### src/rtl/hyperbus_arbiter.sv
// hyperbus_arbiter: round-robin two-port burst arbiter/sequencer driving the hyperbus controller request inputs
module hyperbus_arbiter #(
  parameter int WIDTH = 8,
  parameter int ADDR_LENGTH = 32,
  parameter int LEN_WIDTH = 8,
  parameter int GAP_CYCLES = 4,
  parameter int TIMEOUT = 64,
  localparam int MW = 2*WIDTH/8
) (
  input  logic clk,
  input  logic rst,
  input  logic m0_req,
  input  logic m0_we,
  input  logic m0_reg_space,
  input  logic [ADDR_LENGTH-1:0] m0_adr,
  input  logic [LEN_WIDTH-1:0] m0_len,
  input  logic [2*WIDTH-1:0] m0_wdat,
  input  logic [MW-1:0] m0_mask,
  output logic m0_wready,
  output logic [2*WIDTH-1:0] m0_rdat,
  output logic m0_rvalid,
  output logic m0_done,
  output logic m0_err,
  input  logic m1_req,
  input  logic m1_we,
  input  logic m1_reg_space,
  input  logic [ADDR_LENGTH-1:0] m1_adr,
  input  logic [LEN_WIDTH-1:0] m1_len,
  input  logic [2*WIDTH-1:0] m1_wdat,
  input  logic [MW-1:0] m1_mask,
  output logic m1_wready,
  output logic [2*WIDTH-1:0] m1_rdat,
  output logic m1_rvalid,
  output logic m1_done,
  output logic m1_err,
  output logic [ADDR_LENGTH-1:0] hb_adr,
  output logic [2*WIDTH-1:0] hb_dat,
  output logic [MW:0] hb_mask,
  output logic hb_reg_space,
  output logic hb_wrq,
  output logic hb_rrq,
  input  logic hb_ready,
  input  logic hb_valid,
  input  logic [2*WIDTH-1:0] hb_rdat
);
  localparam int TW = $clog2(TIMEOUT + 1);
  localparam int GW = $clog2(GAP_CYCLES + 1);
  typedef enum logic [1:0] {IDLE, XFER, GAP} state_t;
  state_t state_q, state_d;
  logic gnt_q, gnt_d, last_q, last_d, we_q, we_d, reg_q, reg_d;
  logic wrq_q, wrq_d, rrq_q, rrq_d, done_q, done_d, err_q, err_d;
  logic [ADDR_LENGTH-1:0] adr_q, adr_d;
  logic [LEN_WIDTH-1:0] len_q, len_d, beat_q, beat_d;
  logic [TW-1:0] to_q, to_d;
  logic [GW-1:0] gap_q, gap_d;
  logic [MW-1:0] mask_lo;
  logic win, beat;
  assign win = (m0_req & m1_req) ? ~last_q : m1_req;
  assign beat = (wrq_q & hb_ready) | (rrq_q & hb_valid);
  always_comb begin
    state_d = state_q;
    gnt_d = gnt_q;
    last_d = last_q;
    we_d = we_q;
    reg_d = reg_q;
    adr_d = adr_q;
    len_d = len_q;
    beat_d = beat_q;
    to_d = to_q;
    gap_d = gap_q;
    wrq_d = wrq_q;
    rrq_d = rrq_q;
    done_d = 1'b0;
    err_d = 1'b0;
    case (state_q)
      IDLE: if (m0_req | m1_req) begin
        gnt_d = win;
        last_d = win;
        we_d = win ? m1_we : m0_we;
        reg_d = win ? m1_reg_space : m0_reg_space;
        adr_d = win ? m1_adr : m0_adr;
        len_d = win ? m1_len : m0_len;
        beat_d = '0;
        to_d = '0;
        wrq_d = we_d;
        rrq_d = ~we_d;
        state_d = XFER;
      end
      XFER: if (beat) begin
        to_d = '0;
        beat_d = beat_q + 1'b1;
        if (beat_q == len_q) begin
          wrq_d = 1'b0;
          rrq_d = 1'b0;
          done_d = 1'b1;
          gap_d = '0;
          state_d = GAP;
        end
      end else if (to_q == TW'(TIMEOUT - 1)) begin
        wrq_d = 1'b0;
        rrq_d = 1'b0;
        done_d = 1'b1;
        err_d = 1'b1;
        gap_d = '0;
        state_d = GAP;
      end else begin
        to_d = to_q + 1'b1;
      end
      GAP: if (gap_q == GW'(GAP_CYCLES - 1)) state_d = IDLE; else gap_d = gap_q + 1'b1;
      default: state_d = IDLE;
    endcase
  end
  always_ff @(posedge clk) begin
    if (rst) begin
      state_q <= IDLE;
      gnt_q <= 1'b0;
      last_q <= 1'b1;
      we_q <= 1'b0;
      reg_q <= 1'b0;
      adr_q <= '0;
      len_q <= '0;
      beat_q <= '0;
      to_q <= '0;
      gap_q <= '0;
      wrq_q <= 1'b0;
      rrq_q <= 1'b0;
      done_q <= 1'b0;
      err_q <= 1'b0;
    end else begin
      state_q <= state_d;
      gnt_q <= gnt_d;
      last_q <= last_d;
      we_q <= we_d;
      reg_q <= reg_d;
      adr_q <= adr_d;
      len_q <= len_d;
      beat_q <= beat_d;
      to_q <= to_d;
      gap_q <= gap_d;
      wrq_q <= wrq_d;
      rrq_q <= rrq_d;
      done_q <= done_d;
      err_q <= err_d;
    end
  end
  // outside a write beat window the controller sees a fully masked beat; idle stays at reset value
  assign mask_lo = wrq_q ? (gnt_q ? m1_mask : m0_mask) : (state_q == IDLE ? '0 : '1);
  assign hb_mask = {1'b0, mask_lo};
  assign hb_dat = wrq_q ? (gnt_q ? m1_wdat : m0_wdat) : '0;
  assign hb_adr = adr_q;
  assign hb_reg_space = reg_q;
  assign hb_wrq = wrq_q;
  assign hb_rrq = rrq_q;
  assign m0_wready = hb_ready & wrq_q & ~gnt_q;
  assign m1_wready = hb_ready & wrq_q & gnt_q;
  assign m0_rvalid = hb_valid & rrq_q & ~gnt_q;
  assign m1_rvalid = hb_valid & rrq_q & gnt_q;
  assign m0_rdat = (rrq_q & ~gnt_q) ? hb_rdat : '0;
  assign m1_rdat = (rrq_q & gnt_q) ? hb_rdat : '0;
  assign m0_done = done_q & ~gnt_q;
  assign m1_done = done_q & gnt_q;
  assign m0_err = err_q & ~gnt_q;
  assign m1_err = err_q & gnt_q;
endmodule

### config.mk
export PLATFORM = ihp-sg13g2
export DESIGN_NAME = hyperbus_arbiter
export DESIGN_NICKNAME = d
export VERILOG_FILES = /design/src/rtl/hyperbus_arbiter.sv
export SDC_FILE = /design/constraint.sdc
export NUM_CORES = 1
export LEC_CHECK = 0
export BUFFER_PORTS_ARGS = -buffer_cell sg13g2_buf_2
export CAP_MARGIN = 20
export CORE_MARGIN = 25
export CORE_UTILIZATION = 51
export CTS_CLUSTER_SIZE = 8
export DETAILED_ROUTE_END_ITERATION = 7
export GPL_TIMING_DRIVEN = 0
export PLACE_DENSITY = 0.88
export SLEW_MARGIN = 20
export SYNTH_ARGS = -nofsm -noshare
export SYNTH_HDL_FRONTEND = slang
export SYNTH_SLANG_ARGS = --single-unit
export TNS_END_PERCENT = 10
### constraint.sdc
create_clock -name clk -period 3.1 [get_ports clk]
set_input_delay 0.465 -clock clk [delete_from_list [all_inputs] [get_ports clk]]
set_output_delay 0.465 -clock clk [all_outputs]
set_load 0.005 [all_outputs]
* Word-level counts from Yosys, hierarchy flattened
Index checks and enable logic that the tools add are counted.
Storage, ports and cells: word-level logic and storage cells 98, bits in registers 67, output and inout port bits 94, bits of input ports 142
Cells by class: $add $sub $neg 3, bitwise gates (word level) 19, eq/ne operators 12, muxes and demuxes 40, reductions and logical operators 11
Operator list (number):
- $mux 16 | 4
- $mux 32 | 1
- $mux 8 | 3
- $mux 7 | 3
- $mux 2 | 8
- $pmux 8 s2 | 1
- $pmux 7 s2 | 1
- $and 1x1->1 | 13
- $mux 3 | 4
- $reduce_and 4->1 | 3
- $mux 1 | 11
- $ne 3x3->1 const B | 3
- $add 8x1->8 const B | 1
- $eq 8x8->1 | 1
- $ne 2x2->1 const B | 4
- $add 7x1->7 const B | 1
- $eq 7x6->1 const B | 1
- $pmux 2 s3 | 1
- $pmux 3 s2 | 1
- $reduce_and 3->1 | 2
- $not 1->1 | 4
- $pmux 1 s2 | 2
- $reduce_bool 2->1 | 2
- $add 3x1->3 const B | 1
- 8 further kinds | 9

* Longest topological paths before layout
Gate-level depths: netlist of run 1.
word-level depth 6, mapped depth 8, mapped depth without buffers 4

* Worst setup path before layout of run 1
No wires, ideal clock.
kind register to output, from reg gnt_q, to out hb_dat[10], path slack 1.844 ns, path buffers 2, data required time 2.635 ns, cell stages (with the launch flop) 5, arrival time 0.791 ns, cells stage by stage dfrbpq_1 -> buf_2 -> buf_1 -> mux2_1 -> and2_1
Between the ends: word-level cells in the longest chain between the ends 2
RTL lines:
- start, declared | line 50 | logic gnt_q, gnt_d, last_q, last_d, we_q, we_d, reg_q, reg_d;
- start signal, assigned | line 131 | gnt_q <= gnt_d;
- $mux 16 (2 in a row) | line 149 | assign hb_dat = wrq_q ? (gnt_q ? m1_wdat : m0_wdat) : '0;
- end, declared | line 37 | output logic [2*WIDTH-1:0] hb_dat,
Every way passes these cells.

* Final worst setup path of run 1
from reg gnt_q, to out hb_dat[9]
The elaborated chain is that of the path after synthesis.

==> impl_metrics.csv, run 1 <==
group,metric,value,unit
place,gp_congestion,0.663,
global_routing,grt_use_metal2,23.9,%
final_layout,syn_to_final_growth,40.1,%
worst_setup_path,crit_arrival,1.51,ns
timing,timing.final.ws_setup,1.12,ns
drt,finalWirelength,25200,µm
worst_setup_path,crit_top_cell,"buf_1",
drt,ant_nets,0,
final_layout,layoutNonFillerInstCount,978,
clock_network,cts_buffers,17,
synth,syn_area,8390,µm²
final_layout,drive_above_1_share,28.3,%
worst_setup_path,required,2.63,ns
synth,synth_top_area_share,39.1,%
floorplan,die_y,178,µm
timing,period_needed,1.98,ns
final_layout,final_core_util,73.8,%
worst_setup_path,cp_max_fo,8,
synth,synthCells,606,
synth,avgSynthCellArea,13.8,µm²
drt,vias,5253,
global_routing,grt_use_metal3,18.3,%
outcome,status,"finished with violations",
timing,max_freq,0.506,GHz
final_layout,regArea,3280,µm²
place,place_inst,948,
worst_setup_path,worstSetupPathType,"reg2out",
drt,wl_per_cell,25.8,µm
place,place_area,11300,µm²
final_layout,antennaDiodeCount,0,
timing,max_slew_margin,88.0,%
final_layout,final_area,11800,µm²
worst_setup_path,critPathMaxStageDelay,0.21,ns
power_and_ir_drop,finalPower,2.54,mW
worst_setup_path,cp_slowest_cell,"buf_1",
synth,yosys_warnings,1,
timing,holdWs,0.298,ns
worst_setup_path,path_delay_family,"buffers and inverters",
global_routing,grt_max_degree,17,
power_and_ir_drop,leakagePower,339,nW
synth,synth_area_leaders,"dfrbpq_1, nor3_1, and3_1, a21oi_1, and2_1",
floorplan,well_tap_count,0,
global_routing,busiest_layer,"Metal2",
drt,viasPerCell,5.37,
timing,clock_skew,0.00449,ns
worst_setup_path,crit_buf_inv,5,
drt,drc,0,
floorplan,rows,33,
synth,ys_seq_elements,67,
global_routing,grt_util_metal4,0.258,%
final_layout,nFillCells,742,
clock_network,h-tree-depth,4,
drt,firstDrtPassIters,5,
global_routing,grt_pass1_vias,5288,
clock_network,ctsResizeCount,0,
clock_network,ctsHoldBuffers,0,
worst_hold_path,min_path_type,"reg2reg",
clock_network,cts_buffer_depth,2,
timing,drv_fanout,1,
floorplan,coreArea,15900,µm²
timing,rsz0062_at_grt,"no",
clock_network,cts_setup_buffers,0,
place,port_buffers,232,
global_routing,grt_use_total,10.5,%
final_layout,layout.nets,1109,
worst_setup_path,cp-end-kind,"output pin",
clock_network,cts_sinks,67,
global_routing,overflow,0,
floorplan,die-area,31800,µm²
synth,yosysUniqueCellTypes,32,
floorplan,die_x,178,µm
power_and_ir_drop,vdd_ir_drop_max,4.60,mV
drt,drt-initial-drc-count,317,
global_routing,grt_antenna_before_repair,0,
worst_setup_path,path_cells,"buf_2, buf_1, buf_1, buf_1, mux2_1, and2_1, buf_2",
power_and_ir_drop,powerDensity,216,nW/µm²
timing,tightest_slew,0.300,ns
floorplan,initial_core_util,52.7,%
timing,finalCritPeriodShare,63.7,%
synth,yosysSeqAreaShare,39.1,%
floorplan,pin_count,236,
global_routing,grt_first_pass_wirelength,37000,µm
worst_setup_path,crit_path_start_kind,"flip-flop",
worst_setup_path,reg2reg_slack,1.47,ns
timing,setup_viol,0,
synth,yosys.area.top_type,"dfrbpq_1",
timing,hold_viol,0,
place,place_ws,1.32,ns
outcome,violations,"fanout limit",
clock_network,clock-root-buffer,"buf_4",
timing,slew_violations,0,
final_layout,multi_input_area,4250,µm²
timing,fin_tns_setup,0,ns
flow_run,maxCapViolCount,0,
clock_network,clk_latency,0.33,ns
clock_network,clkSlewWorstSetupHoldPaths,0.03,ns
place,hpwlAfterDp,21500,µm
clock_network,cts_tree,"done",
cell type report:
class | instances | share of cell area (%)
clock buffers | 17 | 3.33
repair buffers | 276 | 20.6
multi-input cells | 423 | 36.2
clock inverters | 13 | 0.602
flip-flops and latches | 67 | 27.9
inverters | 53 | 2.45
tie cells | 68 | 4.20
plain buffers | 61 | 4.71
metal layers:
metal	share of wire (%)	wire length, µm	up-vias
Metal5	0	0	-
Metal3	51	12900	150
Metal2	45	11400	2345
Metal4	3.5	871	0
Metal1	-	-	2758
report_power, final:
| part | total [mW] | switching (mW) | internal (mW) |
|---|---|---|---|
| sequential | 1.32 | 0.0342 | 1.28 |
| clock | 0.654 | 0.253 | 0.401 |
| combinational | 0.567 | 0.295 | 0.272 |
registers in the layout, indices dropped and copies added (netlist names):
register / flops
hb_rrq: 1
err_q: 1
hb_adr: 32
done_q: 1
hb_wrq: 1
len_q: 8
beat_q: 8
last_q: 1
to_q: 7
hb_reg_space: 1
gnt_q: 1
gap_q: 3
state_q: 2
cells by family (layout without fill, tap and decap cells):
family / Yosys count / in the layout / share of synthesized area [%]
AO/OA/AOI/OAI: 84 / 84 / 9.39
XOR/XNOR: 10 / 10 / 1.73
buffers and inverters: 114 / 420 / 10.0
flip-flops: 67 / 67 / 39.1
multiplexers: 19 / 19 / 4.11
other: 2 / 68 / 0.173
AND/OR/NAND/NOR: 310 / 310 / 35.4
worst min-delay path, cell delays in order (launching register included):
cell and delay [ns]:
dfrbpq_1 0.18, a21oi_1 0.04, nor3_1 0.04
path summary, 6_finish.rpt:
check	startpoint	to	cells past startpoint
setup / recovery	gnt_q	hb_dat[9]	7
hold / removal	to_q[5]	to_q[5]	2
setup reg to reg	state_q[1]	hb_adr[12]	10
hold reg to reg	to_q[5]	to_q[5]	2
Yosys cell counts:
cell / instances
nor2b_1: 6
nor4_2: 2
nand3_1: 9
buf_1: 37
a221oi_1: 3
dfrbpq_1: 67
nor4_1: 8
nand2_1: 16
and3_1: 46
xnor2_1: 10
nand2b_1: 7
nor2_1: 47
tiehi: 1
mux2_1: 19
or2_1: 2
nor3_1: 91
nor2_2: 1
buf_4: 7
buf_2: 15
and2_1: 57
a21oi_1: 60
a22oi_1: 2
and4_1: 3
inv_1: 53
or3_1: 1
o21ai_1: 18
nand3b_1: 7
tielo: 1
a21oi_2: 1
nand4_1: 5
buf_8: 2
or4_1: 2
cells in the final DEF, fill, tap and decap left out:
| cell | n |
|---|---|
| tiehi | 67 |
| buf_1 | 81 |
| o21ai_1 | 18 |
| or3_1 | 1 |
| or2_1 | 2 |
| a22oi_1 | 2 |
| nor2_1 | 47 |
| nand3b_1 | 7 |
| and2_1 | 57 |
| or4_1 | 2 |
| nor2_2 | 1 |
| a21oi_1 | 60 |
| a21oi_2 | 1 |
| tielo | 1 |
| nor2b_1 | 6 |
| nand4_1 | 5 |
| buf_8 | 18 |
| and4_1 | 3 |
| nor4_2 | 2 |
| nand2_1 | 16 |
| dfrbpq_1 | 67 |
| xnor2_1 | 10 |
| buf_2 | 247 |
| inv_1 | 66 |
| a221oi_1 | 3 |
| mux2_1 | 19 |
| nor3_1 | 91 |
| nand2b_1 | 7 |
| buf_4 | 8 |
| and3_1 | 46 |
| nand3_1 | 9 |
| nor4_1 | 8 |
Note: power is estimated with default switching activity, not from simulation.
==> run 2: changes to the inputs <==
--- a/config.mk
+++ b/config.mk
@@ -8,11 +8,11 @@
 export BUFFER_PORTS_ARGS = -buffer_cell sg13g2_buf_2
 export CAP_MARGIN = 20
 export CORE_MARGIN = 25
-export CORE_UTILIZATION = 51
+export CORE_UTILIZATION = 50
 export CTS_CLUSTER_SIZE = 8
 export DETAILED_ROUTE_END_ITERATION = 7
 export GPL_TIMING_DRIVEN = 0
-export PLACE_DENSITY = 0.88
+export PLACE_DENSITY = 0.86
 export SLEW_MARGIN = 20
 export SYNTH_ARGS = -nofsm -noshare
 export SYNTH_HDL_FRONTEND = slang
==> constraint.sdc (replaced) <==
create_clock -name clk -period 1.9 [get_ports clk]
set_input_delay 0.285 -clock clk [delete_from_list [all_inputs] [get_ports clk]]
set_output_delay 0.285 -clock clk [all_outputs]
set_load 0.005 [all_outputs]
==> impl_metrics.csv, run 2 (synthesis gave the netlist of run 1 again) <==
group,metric,value,unit
outcome,status,"finished with violations",
outcome,violations,"fanout limit",
final_layout,layout.nets,1109,
global_routing,grt_max_degree,17,
global_routing,grt_pass1_vias,5278,
worst_setup_path,reg2reg_slack,0.30,ns
global_routing,grt_util_metal4,0,%
global_routing,grt_use_metal3,18.3,%
power_and_ir_drop,cellInternalPower,3.19,mW
power_and_ir_drop,p_sw_share,23.0,%
worst_setup_path,crit_path_start_kind,"flip-flop",
final_layout,drive_above_1_share,28.5,%
worst_setup_path,required,1.62,ns
power_and_ir_drop,clkPwrFrac,25.9,%
place,place_area,11300,µm²
place,gp_congestion,0.641,
power_and_ir_drop,powerDensity,353,nW/µm²
place,hpwlAfterDp,21400,µm
power_and_ir_drop,vdd_ir_drop_max,4.65,mV
drt,drt-initial-drc-count,276,
clock_network,ctsHoldBuffers,0,
timing,tightest_slew,0.287,ns
power_and_ir_drop,leakagePower,337,nW
clock_network,clkSlewWorstSetupHoldPaths,0.03,ns
timing,fin_tns_setup,0,ns
power_and_ir_drop,p_switching,0.952,mW
floorplan,rows,33,
timing,slew_violations,0,
clock_network,cts_tree,"done",
floorplan,initial_core_util,52.3,%
global_routing,overflow,0,
final_layout,final_area,11800,µm²
floorplan,die_x,180,µm
power_and_ir_drop,pwr-share-comb,22.3,%
timing,setup_viol,0,
clock_network,clk_latency,0.33,ns
timing,clock_skew,0.00254,ns
worst_setup_path,r2r-start,"state_q[1]",
power_and_ir_drop,seqPwrFrac,51.7,%
final_layout,layout_common_cells,"buf_2, nor3_1, buf_1",
timing,max_slew_margin,88.6,%
clock_network,h-tree-depth,4,
worst_setup_path,critPathLaunch,"gnt_q",
final_layout,regArea,3280,µm²
global_routing,grt_first_pass_wirelength,36500,µm
worst_setup_path,crit_arrival,1.44,ns
floorplan,pin_count,236,
drt,vias,5228,
worst_setup_path,r2r_cells,10,
drt,drc,0,
drt,firstDrtPassIters,4,
final_layout,multi_input_area,4250,µm²
floorplan,die_y,180,µm
timing,hold_viol,0,
final_layout,final_core_util,73.3,%
timing,max_freq,0.580,GHz
power_and_ir_drop,finalPower,4.14,mW
drt,finalWirelength,25000,µm
floorplan,die-area,32200,µm²
clock_network,cts_buffer_depth,2,
flow_run,maxCapViolCount,0,
final_layout,syn_to_final_growth,40.2,%
floorplan,coreArea,16000,µm²
final_layout,nFillCells,795,
timing,finalCritPeriodShare,90.7,%
timing,period_needed,1.72,ns
worst_setup_path,cp_max_fo,8,
clock_network,clock-root-buffer,"buf_4",
global_routing,grt_antenna_before_repair,0,
worst_hold_path,min_path_type,"in2reg",
global_routing,busiest_layer,"Metal2",
worst_setup_path,cp-end-kind,"output pin",
worst_setup_path,worstSetupPathType,"reg2out",
worst_setup_path,cp-endpoint,"m0_rdat[11]",
final_layout,final_common_cell,"buf_2",
place,port_buffers,232,
final_layout,largest_register_ffs,32,
drt,wl_per_cell,25.6,µm
final_layout,antennaDiodeCount,0,
global_routing,grt_use_total,10.3,%
timing,drv_fanout,1,
worst_setup_path,reg2reg_to,"hb_adr[24]",
clock_network,cts_buffers,17,
timing,rsz0062_at_grt,"no",
clock_network,ctsResizeCount,0,
drt,viasPerCell,5.35,
clock_network,cts_setup_buffers,0,
drt,ant_nets,0,
clock_network,cts_sinks,67,
global_routing,grt_use_metal2,23.3,%
floorplan,well_tap_count,0,
## run 2: stage by stage
step | worst slack [ns] | hold slack (ns) | instances
after floorplan | 0.824 | 0.263 | 672
after global placement | 0.656 | 0.280 | 904
after CTS | 0.0887 | 0.213 | 978
after detailed placement | 0.279 | 0.280 | 948
final | 0.177 | 0.226 | 978
after global routing | 0.0265 | 0.213 | 978
## run 2: worst min-delay path by stage
| stage | startpoint | to | slack (ns) | cells past startpoint |
|---|---|---|---|---|
| final | m0_adr[26] | hb_adr[26] | 0.23 | 5 |
| after CTS | m0_adr[0] | hb_adr[0] | 0.21 | 5 |
| after global routing | m0_len[4] | len_q[4] | 0.21 | 5 |
| after detailed placement | to_q[5] | to_q[5] | 0.28 | 2 |
| after global placement | to_q[5] | to_q[5] | 0.28 | 2 |
| after floorplan | to_q[5] | to_q[5] | 0.26 | 2 |
## run 2: final cells by class
cell class | count | area share [%]
Inverter | 53 | 2.45
Multi-Input combinational cell | 423 | 36.1
Sequential cell | 67 | 27.9
Timing Repair Buffer | 276 | 20.6
Buffer | 61 | 4.72
Tie cell | 68 | 4.20
Clock buffer | 17 | 3.33
Clock inverter | 13 | 0.602
## run 2: metal layers
layer | vias up | share of wire (%) | wire length [µm]
Metal2 | 2324 | 45 | 11300
Metal4 | 0 | 3.0 | 739
Metal5 | - | 0 | 0
Metal3 | 149 | 52 | 13000
Metal1 | 2755 | - | -
## run 2: critical path, stage by stage, from the launching register on
cell	delay, ns
dfrbpq_1	0.17
buf_2	0.09
buf_1	0.16
nor2b_1	0.08
buf_2	0.13
buf_1	0.11
buf_1	0.15
and2_1	0.12
buf_2	0.08
## run 2: power by group through the flow
stage	combinational, mW	clock [mW]	sequential, mW
6_report	0.925	1.07	2.14
5_1_grt	1.02	1.16	2.16
4_1_cts	0.919	1.09	2.15
3_5_place_dp	0.913	0	2.16
3_3_place_gp	0.852	0	2.16
2_1_floorplan	0.500	0	2.16
==> run 3: changes to the inputs <==
--- a/config.mk
+++ b/config.mk
@@ -5,7 +5,7 @@
 export SDC_FILE = /design/constraint.sdc
 export NUM_CORES = 1
 export LEC_CHECK = 0
-export BUFFER_PORTS_ARGS = -buffer_cell sg13g2_buf_2
+export BUFFER_PORTS_ARGS = -buffer_cell sg13g2_buf_1
 export CAP_MARGIN = 20
 export CORE_MARGIN = 25
 export CORE_UTILIZATION = 50
==> constraint.sdc (replaced) <==
create_clock -name clk -period 1.6 [get_ports clk]
set_input_delay 0.24 -clock clk [delete_from_list [all_inputs] [get_ports clk]]
set_output_delay 0.24 -clock clk [all_outputs]
set_load 0.005 [all_outputs]
==> impl_metrics.csv, run 3 (synthesis gave the netlist of run 1 again) <==
group,metric,value,unit
power_and_ir_drop,vdd_ir_drop_max,6.32,mV
final_layout,syn_to_final_growth,35.8,%
timing,max_slew_margin,89.7,%
timing,timing.final.ws_setup,0.0881,ns
drt,vias,5235,
timing,hold_viol,0,
drt,metal3_length,12600,µm
place,place_ws,0.0176,ns
drt,drc,0,
timing,tightest_slew,0.258,ns
clock_network,cts_buffer_depth,2,
timing,finalCritPeriodShare,94.5,%
worst_setup_path,reg2reg_slack,0.15,ns
worst_setup_path,crit_path_start_kind,"flip-flop",
global_routing,grt_max_degree,17,
place,place_inst,948,
drt,wl_per_cell,25.0,µm
floorplan,rows,33,
worst_hold_path,min_path_type,"in2reg",
place,gp_congestion,0.648,
worst_setup_path,cp_max_fo,8,
final_layout,drive_above_1_share,6.03,%
global_routing,grt_use_total,9.92,%
power_and_ir_drop,finalPower,4.85,mW
floorplan,pin_count,236,
timing,slew_violations,0,
final_layout,layout.nets,1109,
worst_setup_path,crit_arrival,1.27,ns
drt,wl_metal4,754,µm
drt,ant_nets,0,
clock_network,clock-root-buffer,"buf_4",
worst_setup_path,cp-end-kind,"output pin",
final_layout,layoutNonFillerInstCount,978,
clock_network,h-tree-depth,4,
global_routing,grt_antenna_before_repair,0,
clock_network,cts_sinks,67,
timing,holdWs,0.178,ns
timing,max_freq,0.661,GHz
place,port_buffers,232,
clock_network,cts_buffers,17,
final_layout,antennaDiodeCount,0,
floorplan,die_x,180,µm
drt,viasPerCell,5.35,
final_layout,largest_register_ffs,32,
timing,rsz0062_at_grt,"yes",
floorplan,die_y,180,µm
global_routing,overflow,0,
outcome,violations,"fanout limit",
global_routing,grt_pass1_vias,5269,
floorplan,coreArea,16000,µm²
drt,firstDrtPassIters,4,
place,hpwlAfterDp,20900,µm
power_and_ir_drop,leakagePower,350,nW
final_layout,final_common_cell,"buf_1",
global_routing,grt_first_pass_wirelength,35500,µm
power_and_ir_drop,powerDensity,426,nW/µm²
timing,setup_viol,0,
final_layout,layout_common_cells,"buf_1, nor3_1, tiehi",
clock_network,clk_latency,0.33,ns
drt,finalWirelength,24400,µm
final_layout,final_area,11400,µm²
drt,drt-initial-drc-count,305,
worst_setup_path,required,1.36,ns
timing,clock_skew,0.00312,ns
timing,period_needed,1.51,ns
clock_network,cts_tree,"done",
place,place_area,10900,µm²
timing,drv_fanout,1,
outcome,status,"finished with violations",
worst_setup_path,worstSetupPathType,"reg2out",
clock_network,clkSlewWorstSetupHoldPaths,0.03,ns
floorplan,die-area,32200,µm²
floorplan,well_tap_count,0,
flow_run,maxCapViolCount,0,
drt,wl_metal2,11100,µm
floorplan,initial_core_util,52.3,%
==> run 3: power breakdown <==
group | switching, mW | internal [mW]
Combinational | 0.567 | 0.467
Clock | 0.490 | 0.777
Sequential | 0.0622 | 2.49
Total | 1.12 | 3.73
==> run 3: critical path, stage by stage (launching register included) <==
cell and delay, ns:
dfrbpq_1 0.18, buf_2 0.09, buf_4 0.13, buf_2 0.12, buf_8 0.10, mux2_1 0.17
and2_1 0.09, buf_1 0.08
==> run 3: area by class of cell <==
| cell class | instances | area (µm²) |
|---|---|---|
| flip-flops and latches | 67 | 3280 |
| repair buffers | 277 | 2060 |
| inverters | 53 | 288 |
| tie cells | 68 | 494 |
| clock inverters | 13 | 70.8 |
| clock buffers | 17 | 392 |
| multi-input cells | 423 | 4250 |
| fillers | 798 | 4660 |
| plain buffers | 60 | 552 |
==> run 3: routing by layer <==
layer | vias to the layer above | track usage [%] | share of wire [%]
Metal2 | 2335 | 22.6 | 45
Metal3 | 145 | 17.5 | 52
Metal4 | 4 | 0.0142 | 3.1
Metal5 | - | 0 | 0.074
Metal1 | 2751 | - | -
==> run 3: worst paths after layout <==
check             start         end  cells past startpoint
max reg2reg  state_q[1]   hb_adr[4]                     10
max               gnt_q  hb_dat[12]                      7
min reg2reg     to_q[5]     to_q[5]                      2
min          m0_adr[31]  hb_adr[31]                      5
==> run 3: stage by stage <==
stage	utilization (%)	TNS, ns
final	71.0	0
after detailed placement	67.7	0
after CTS	70.7	0
after floorplan	-	0
after global placement	65.8	0
after global routing	71.0	-0.0198
==> run 3: repair_timing <==
| action | in CTS | in global routing |
|---|---|---|
| resized for setup | 7 | 12 |
| endpoints found under the setup margin | 19 | 52 |
| hold buffers | 0 | 0 |
| setup buffers | 0 | 1 |
